`src/rtl/win_pos_gen.sv`:
```
// Window origin generator: raster-scans a window over a frame and emits the
// byte offset of each window origin, computed incrementally without a multiplier.
module win_pos_gen #(
    parameter int DIM_W = 8
) (
    input  logic             Clk,
    input  logic             Rst,
    input  logic             Start,
    input  logic [31:0]      FrameBase,
    input  logic [DIM_W-1:0] FrameCols,
    input  logic [DIM_W-1:0] FrameRows,
    input  logic [DIM_W-1:0] WinCols,
    input  logic [DIM_W-1:0] WinRows,
    input  logic             PosReady,
    output logic             PosValid,
    output logic [31:0]      add4_out,
    output logic [DIM_W-1:0] WinRow,
    output logic [DIM_W-1:0] WinCol,
    output logic             LastPos,
    output logic             Busy,
    output logic             Done,
    output logic             Err
);

    typedef enum logic [1:0] {IDLE, RUN, DONE} state_t;

    state_t           state;
    logic [DIM_W-1:0] max_col;
    logic [DIM_W-1:0] max_row;
    logic [31:0]      row_step;
    logic [31:0]      row_start;

    logic             cfg_ok;
    logic             at_row_end;
    logic             xfer;
    logic [DIM_W-1:0] nxt_col;
    logic [DIM_W-1:0] nxt_row;
    logic             nxt_last;

    always_comb begin
        cfg_ok     = (WinCols != '0) && (WinRows != '0) &&
                     (WinCols <= FrameCols) && (WinRows <= FrameRows);
        at_row_end = (WinCol == max_col);
        xfer       = PosValid && PosReady;
        nxt_col    = at_row_end ? '0 : WinCol + DIM_W'(1);
        nxt_row    = at_row_end ? WinRow + DIM_W'(1) : WinRow;
        nxt_last   = (nxt_row == max_row) && (nxt_col == max_col);
    end

    always_ff @(posedge Clk) begin
        if (Rst) begin
            state     <= IDLE;
            max_col   <= '0;
            max_row   <= '0;
            row_step  <= '0;
            row_start <= '0;
            PosValid  <= 1'b0;
            add4_out  <= '0;
            WinRow    <= '0;
            WinCol    <= '0;
            LastPos   <= 1'b0;
            Busy      <= 1'b0;
            Done      <= 1'b0;
            Err       <= 1'b0;
        end else begin
            case (state)
                IDLE: begin
                    Done <= 1'b0;
                    if (Start) begin
                        max_col   <= FrameCols - WinCols;
                        max_row   <= FrameRows - WinRows;
                        row_step  <= 32'(FrameCols) << 2;
                        row_start <= FrameBase;
                        add4_out  <= FrameBase;
                        WinRow    <= '0;
                        WinCol    <= '0;
                        if (cfg_ok) begin
                            state    <= RUN;
                            PosValid <= 1'b1;
                            Busy     <= 1'b1;
                            Err      <= 1'b0;
                            LastPos  <= (FrameCols == WinCols) && (FrameRows == WinRows);
                        end else begin
                            state <= DONE;
                            Done  <= 1'b1;
                            Err   <= 1'b1;
                        end
                    end
                end
                RUN: begin
                    if (xfer) begin
                        if (LastPos) begin
                            state    <= DONE;
                            PosValid <= 1'b0;
                            Busy     <= 1'b0;
                            LastPos  <= 1'b0;
                            Done     <= 1'b1;
                        end else begin
                            WinCol  <= nxt_col;
                            WinRow  <= nxt_row;
                            LastPos <= nxt_last;
                            // Row wrap reloads from the row-start register so column steps never accumulate drift.
                            if (at_row_end) begin
                                row_start <= row_start + row_step;
                                add4_out  <= row_start + row_step;
                            end else begin
                                add4_out  <= add4_out + 32'd4;
                            end
                        end
                    end
                end
                DONE: begin
                    state <= IDLE;
                    Done  <= 1'b0;
                end
                default: state <= IDLE;
            endcase
        end
    end

endmodule

```
`config.mk`:
```
export PLATFORM = ihp-sg13g2
export DESIGN_NAME = win_pos_gen
export DESIGN_NICKNAME = d
export VERILOG_FILES = /design/src/rtl/win_pos_gen.sv
export SDC_FILE = /design/constraint.sdc
export NUM_CORES = 1
export LEC_CHECK = 0
export ABC_AREA = 1
export BUFFER_PORTS_ARGS = -buffer_cell sg13g2_buf_2
export CORE_MARGIN = 30
export CORE_UTILIZATION = 45
export DETAILED_ROUTE_END_ITERATION = 6
export HOLD_SLACK_MARGIN = 0.06
export PLACE_DENSITY_LB_ADDON = 0.12
export SYNTH_ARGS = -nofsm -noshare
export SYNTH_HDL_FRONTEND = slang
export SYNTH_SLANG_ARGS = --single-unit
```
`constraint.sdc`:
```
create_clock -name Clk -period 3.2 [get_ports Clk]
set_input_delay 0.64 -clock Clk [delete_from_list [all_inputs] [get_ports Clk]]
set_output_delay 0.64 -clock Clk [all_outputs]
set_load 0.03 [all_outputs]
```
## Word level (Yosys, flattened, before mapping)

Cells that the tools add are included.

| storage, ports and cells | value |
|---|---|
| flip-flop bits (word level) | 110 |
| input port bits | 68 |
| output and inout port bits | 53 |
| word-level logic and storage cells | 89 |

| operators by class | value |
|---|---|
| $add $sub $neg | 6 |
| $lt $le $gt $ge | 2 |
| eq/ne operators | 13 |
| muxes and demuxes | 38 |
| reduce and logical (&&, ||, !) cells | 18 |

Operator list:

| cell | count |
|---|---|
| two-way mux 32 bit | 7 |
| one-hot mux 32 bit (2 select lines) | 2 |
| two-way mux 8 bit | 7 |
| == test 8 bit | 5 |
| adder 32 x 10 -> 32 bit | 1 |
| adder 32 x 3 -> 32 bit (second input constant) | 1 |
| one-hot mux 8 bit (2 select lines) | 2 |
| adder 8 x 1 -> 8 bit (second input constant) | 2 |
| less-or-equal comparator 8 bit | 2 |
| nonzero test 8 bit | 2 |
| subtractor 8 bit | 2 |
| two-way mux 1 bit | 12 |
| inequality test 2 bit (second input constant) | 6 |
| AND reduction 5 bit | 2 |
| two-way mux 2 bit | 4 |
| AND reduction 4 bit | 2 |
| logical AND 1 bit | 6 |
| AND reduction 3 bit | 2 |
| one-hot mux 1 bit (2 select lines) | 2 |
| one-hot mux 2 bit (2 select lines) | 1 |
| one-hot mux 1 bit (3 select lines) | 1 |
| nonzero test 3 bit | 1 |
| == test 2 x 1 -> 1 bit (second input constant) | 1 |
| == test 2 bit (second input constant) | 1 |
| other kinds (3) | 3 |

## Logic depth before layout (Yosys ltp)

Gate-level depths: netlist (run 1).

| logic depth | value |
|---|---|
| depth after elaboration | 7 |
| depth in mapped cells | 22 |
| depth with buffers taken out | 22 |

## Worst setup path before layout (run 1)

Ideal clock, no wire load.

| timing | value |
|---|---|
| kind | reg2reg |
| from | register add4_out[2] |
| to | register add4_out[30] |
| library setup time | 0.126 ns |
| data arrival time | 2.491 ns |
| data required time | 3.074 ns |
| path slack | 0.583 ns |
| stages on the path, launching flop included | 18 |
| buffers on the path | 0 |
| period minus slack after synthesis | 2.617 ns |
| cell sequence | dfrbpq_1 -> nand2_2 -> nor3_2 -> nand4_1 -> nor3_2 -> nand4_1 -> nor3_2 -> nand4_1 -> nor3_2 -> nand3_1 -> nor3_2 -> nand3_1 -> nor3_2 -> nand3_1 -> nand2_1 -> a21oi_1 -> nand2_1 -> a21oi_2 |

| on the way | value |
|---|---|
| longest elaborated chain between the ends | 5 |

RTL lines:

| element | line | text |
|---|---|---|
| from (decl) | 16 | `output logic [31:0] add4_out,` |
| from (signal assigned) | 74 | `add4_out <= FrameBase;` |
| from (signal assigned) | 105 | `add4_out <= row_start + row_step;` |
| from (signal assigned) | 107 | `add4_out <= add4_out + 32'd4;` |
| adder 32 x 3 -> 32 bit | 107 |  |
| two-way mux 32 bit | 103 | `if (at_row_end) begin` |
| two-way mux 32 bit | 92 | `if (LastPos) begin` |
| two-way mux 32 bit | 91 | `if (xfer) begin` |
| one-hot mux 32 bit (2 select lines) | 66 | `case (state)` |

No other way between the ends. The select of a mux whose other input is x is not followed.
A chain may end at the register's enable or synchronous reset.

## Final worst setup path (run 1)

Ends and elaborated chain as after synthesis.

==> metrics.cfg, run 1 <==
[flow_run]
maxCapViolCount=0

[drt]
drc=0
antenna_left=0
wirelength_um=29600
viasPerCell=5.61
wire_per_inst_um=24.3
drt_iter0_markers=349
vias=6855
drtPass1Iterations=5

[synthesis]
syn_area_um2=12900
yosysSeqAreaShare=0.417
synth_warnings=1
synth-xor-area-share=0.0763
synth_comb_area_leader=simple AND/OR/NAND/NOR gates
yosys-top-cells-area=dfrbpq_1, a21oi_1, nand2_1, o21ai_1, xnor2_1
synth.lib_cells_used.distinct=29
synth.area.mux_share=0
synth_top_area_share=0.417
ys_seq_elements=110
postSynthAreaPerCell_um2=13.6
synth_top_area_cell=dfrbpq_1
synth_ff_type=dfrbpq_1
synth_compound_area_frac=0.186
synth_cells=954
synth-simple-area-share=0.239

[min_path]
hp-class=reg2reg

[final_layout]
diodes=0
nFillCells=1650
area_growth_pct=21.2
fin_area_um2=15700
layout-drive-gt1-share=0.122
nets=1289

[worst_setup_path]
cp_max_fo=5
worst_ep_arrival_time_ps=3040
start_kind=flop
path_class=reg2reg
critical_path_required_ps=3380
cp-end-kind=flop

[floorplan]
coreArea_um2=28100
initial_core_util=0.460
die-height_um=230
die_area_um2=52700
io_pins=121
die_width_um=230
fp-row-count=44
n_tap_cell=0

[timing]
hold_viol_final=0
setup_tns_ps=0
grt_setup_unrepaired=no
fmax_mhz=349
fin_crit_ps=2860
skew_ps=8.64
max-slew-margin-rel=0.859
post-route-period-util=0.895
fin_ws_ps=337
maxSlewViolCount=0
worst_pin_slew_ps=354
setup_viol=0
whs_ps=293
drv_fanout=1

[outcome]
status=complete, but fails checks
violations=max-fanout violations

[clock_tree]
cts.sinks=110
clk_latency_ps=300
clockBufferDepth=2
tritoncts=done
clk_pin_slew_worst_paths_ps=30
htreeDepth=4
ctsHoldBuffers=0
cts_made_buffers=17
cts_root_buffer=buf_8

[placed_design]
pre_cts_ws_ps=284
numPortBuffers=120
hpwlAfterDp_um=24900
place_area_um2=14900
place_congestion=0.537

[global_route]
overflow=0
antenna_found_initial=0
grt_max_degree=17
grt_use_total=0.0751
grt_pass1_vias=6971
grt_pass1_wl_um=45500

[pwr]
power_density_nw_per_um2=362
fin_total_pwr_w=0.00568
power.leakage_nw=835
vdd_ir_drop_max_mv=4.21

## kinds of logic after synthesis
| family | after synthesis |
|---|---|
| AOI/OAI and AO/OA | 238 |
| xor gates and xnor gates | 68 |
| other | 1 |
| and+or+nand+nor | 368 |
| buffers and inverters | 169 |
| DFF | 110 |
## critical path, cell delays in order, from the launching register on
cell and delay (ps):
dfrbpq_1 230, nand2_2 90, nor3_2 140, nand4_1 270, nor3_2 170, nand4_1 180, nor3_2 150, nand4_1 140
buf_4 110, nor3_2 120, nand3_1 190, nor3_2 160, nand3_1 230, nor3_2 190, nand3_1 140, nand2_1 70
a21oi_1 60, nand2_1 50, a21oi_2 50
## sequential cells by signal (all words and copies together) (netlist names)
signal,flops
WinCol,8
state,2
Done,1
Busy,1
LastPos,1
add4_out,32
row_start,32
max_row,8
row_step,8
Err,1
max_col,8
WinRow,8
## timing repair
action / CTS / global route
setup endpoints to repair: 0 / 2
resized for setup: 0 / 0
setup buffers: 0 / 2
## synth_stat cells (all sizes together), types with 27 or more instances
cell type  number
a21oi         105
a221oi         39
buf            45
dfrbpq        110
inv           124
nand2         124
nand3          38
nor2           83
nor2b          27
nor3           30
o21ai          76
xnor2          46
## per-layer routing
metal | global-route usage | routed length (um) | share of wire | vias to the layer above
Metal4 | 0 | 689 | 0.023 | 0
Metal3 | 0.120 | 13100 | 0.44 | 119
Metal1 | - | - | - | 3702
Metal2 | 0.187 | 15800 | 0.53 | 3034
Metal5 | 0 | 0 | 0 | -
## final timing paths
kind / startpoint / end / slack [ps] / cells after the start
max: add4_out[2]$_SDFFE_PP0P_ / add4_out[30]$_SDFFE_PP0P_ / 340 / 18
min: row_start[1]$_SDFFE_PP0P_ / row_start[1]$_SDFFE_PP0P_ / 290 / 2
max reg2reg: add4_out[2]$_SDFFE_PP0P_ / add4_out[30]$_SDFFE_PP0P_ / 340 / 18
min reg2reg: row_start[1]$_SDFFE_PP0P_ / row_start[1]$_SDFFE_PP0P_ / 290 / 2
## metrics by stage
| step | util | instances |
|---|---|---|
| detailed placement | 0.530 | 1200 |
| finish | 0.558 | 1221 |
| CTS | 0.557 | 1219 |
| floorplan | - | 1063 |
| global placement | 0.530 | 1200 |
| global route | 0.558 | 1221 |
## final cells by class
cell class	count	area [um^2]	area share
Tie cell	110	798	0.0509
Multi-Input combinational cell	674	6490	0.414
Clock inverter	2	10.9	0.000694
Timing Repair Buffer	184	1560	0.0995
Sequential cell	110	5390	0.344
Inverter	124	682	0.0435
Clock buffer	17	749	0.0478
## power breakdown
group          internal, W  switching, W
logic             0.000652       0.00124
registers          0.00244      0.000216
clock network     0.000750      0.000385
## placed cells by master (no fill, tap or decap), drive strengths merged, types with 38 or more instances in the layout
master  synthesis  layout
a21oi         105     105
a221oi         39      39
buf            45     201
dfrbpq        110     110
inv           124     126
nand2         124     124
nand3          38      38
nor2           83      83
o21ai          76      76
tiehi           1     110
xnor2          46      46
(Power assumes the default switching activity.)
==> run 2, diff against run 1 <==
- RECOVER_POWER: default -> 25
==> run 2 against run 1 <==
Net effect: the run still ends with max-fanout violations unresolved; critical path type unchanged; non-clock buffer count is the same; die area unchanged; core utilization decreased by 0.19 points; first-iteration DRC count decreased by 6.9%; combinational power hardly changed; power shrank 0.38%; clock power hardly changed.
==> metrics.cfg, run 2 (synthesis gave the netlist of run 1 again) <==
[placed_design]
place_area_um2=14900
place_congestion=0.537
numPortBuffers=120
hpwlAfterDp_um=24900

[final_layout]
final_cell_mix=inv_1, nand2_1, dfrbpq_1, tiehi, a21oi_1
final_common_cell=inv_1
nFillCells=1666
fin_area_um2=15600
diodes=0
nets=1289
top_regs=add4_out (32), row_start (32)
area_growth_pct=20.8
layout-drive-gt1-share=0.0983

[timing]
drv_fanout=1
setup_tns_ps=0
fin_crit_ps=2860
setup_viol=0
max-slew-margin-rel=0.858
hold_viol_final=0
maxSlewViolCount=0
skew_ps=8.80
grt_setup_unrepaired=no
post-route-period-util=0.895
worst_pin_slew_ps=356
fmax_mhz=349
whs_ps=294

[global_route]
grt_pass1_vias=6971
grt_pass1_wl_um=45500
antenna_found_initial=0
grt_use_total=0.0751
overflow=0
grt_max_degree=17

[clock_tree]
post_cts_resized=0
clockBufferDepth=2
ctsHoldBuffers=0
cts_setup_buffers=0
clk_pin_slew_worst_paths_ps=30
cts_root_buffer=buf_8
htreeDepth=4
cts_made_buffers=17
clk_latency_ps=300
tritoncts=done
cts.sinks=110

[floorplan]
initial_core_util=0.460
io_pins=121
fp-row-count=44
die-height_um=230
die_width_um=230
die_area_um2=52700
n_tap_cell=0
coreArea_um2=28100

[drt]
drc=0
wl_metal3_um=13100
wl_metal4_um=763
wirelength_um=29600
drt_iter0_markers=325
vias=6899
viasPerCell=5.65
drtPass1Iterations=5
maxUsedRoutingLayer=Metal4
antenna_left=0
wire_per_inst_um=24.3
wl_metal2_um=15700

[pwr]
fin_total_pwr_w=0.00566
power_density_nw_per_um2=362
power.leakage_nw=834
vdd_ir_drop_max_mv=4.24

[worst_setup_path]
reg2reg_slack_ps=340
critical_path_required_ps=3380
path_class=reg2reg
cp-end-kind=flop
start_kind=flop
cp_max_fo=5
worst_ep_arrival_time_ps=3040

[outcome]
status=complete, but fails checks
violations=max-fanout violations

[flow_run]
maxCapViolCount=0

[min_path]
hp-class=reg2reg

==> run 2: path summary, 6_finish.rpt <==
check | cells past startpoint | from | to
worst max-delay path | 18 | add4_out[2]$_SDFFE_PP0P_ | add4_out[30]$_SDFFE_PP0P_
worst min-delay path | 2 | row_start[1]$_SDFFE_PP0P_ | row_start[1]$_SDFFE_PP0P_
worst max register to register | 18 | add4_out[2]$_SDFFE_PP0P_ | add4_out[30]$_SDFFE_PP0P_
worst min register to register | 2 | row_start[1]$_SDFFE_PP0P_ | row_start[1]$_SDFFE_PP0P_
==> run 2: layer usage <==
metal / vias to the layer above / GRT usage
Metal2: 3056 / 0.187
Metal5: - / 0
Metal3: 139 / 0.120
Metal4: 0 / 0
Metal1: 3704 / -
==> run 2: final cells by class <==
class | instances | area, um^2 | share of cell area
Clock buffer | 17 | 749 | 0.0480
Clock inverter | 2 | 10.9 | 0.000697
Inverter | 124 | 682 | 0.0437
Multi-Input combinational cell | 674 | 6490 | 0.415
Sequential cell | 110 | 5390 | 0.345
Tie cell | 110 | 798 | 0.0511
Timing Repair Buffer | 184 | 1510 | 0.0965
==> run 2: worst max-delay path, cell delays in order (launching register included) <==
cell	delay [ps]
dfrbpq_1	230
nand2_2	90
nor3_2	140
nand4_1	280
nor3_2	170
nand4_1	180
nor3_2	150
nand4_1	140
buf_4	110
nor3_2	120
nand3_1	190
nor3_2	160
nand3_1	230
nor3_2	190
nand3_1	140
nand2_1	70
a21oi_1	60
nand2_1	50
a21oi_2	50
==> run 2: report_power, final <==
| part | switching, W | internal (W) | total, W |
|---|---|---|---|
| combinational | 0.00124 | 0.000633 | 0.00187 |
| clock | 0.000386 | 0.000751 | 0.00114 |
| sequential | 0.000214 | 0.00244 | 0.00265 |
==> run 2: stage by stage <==
step | utilization | std cells | setup slack (ps)
finish | 0.556 | 1221 | 335
global route | 0.556 | 1221 | 117
CTS | 0.557 | 1219 | 266
detailed placement | 0.530 | 1200 | 284
global placement | 0.530 | 1200 | 455
floorplan | - | 1063 | 583
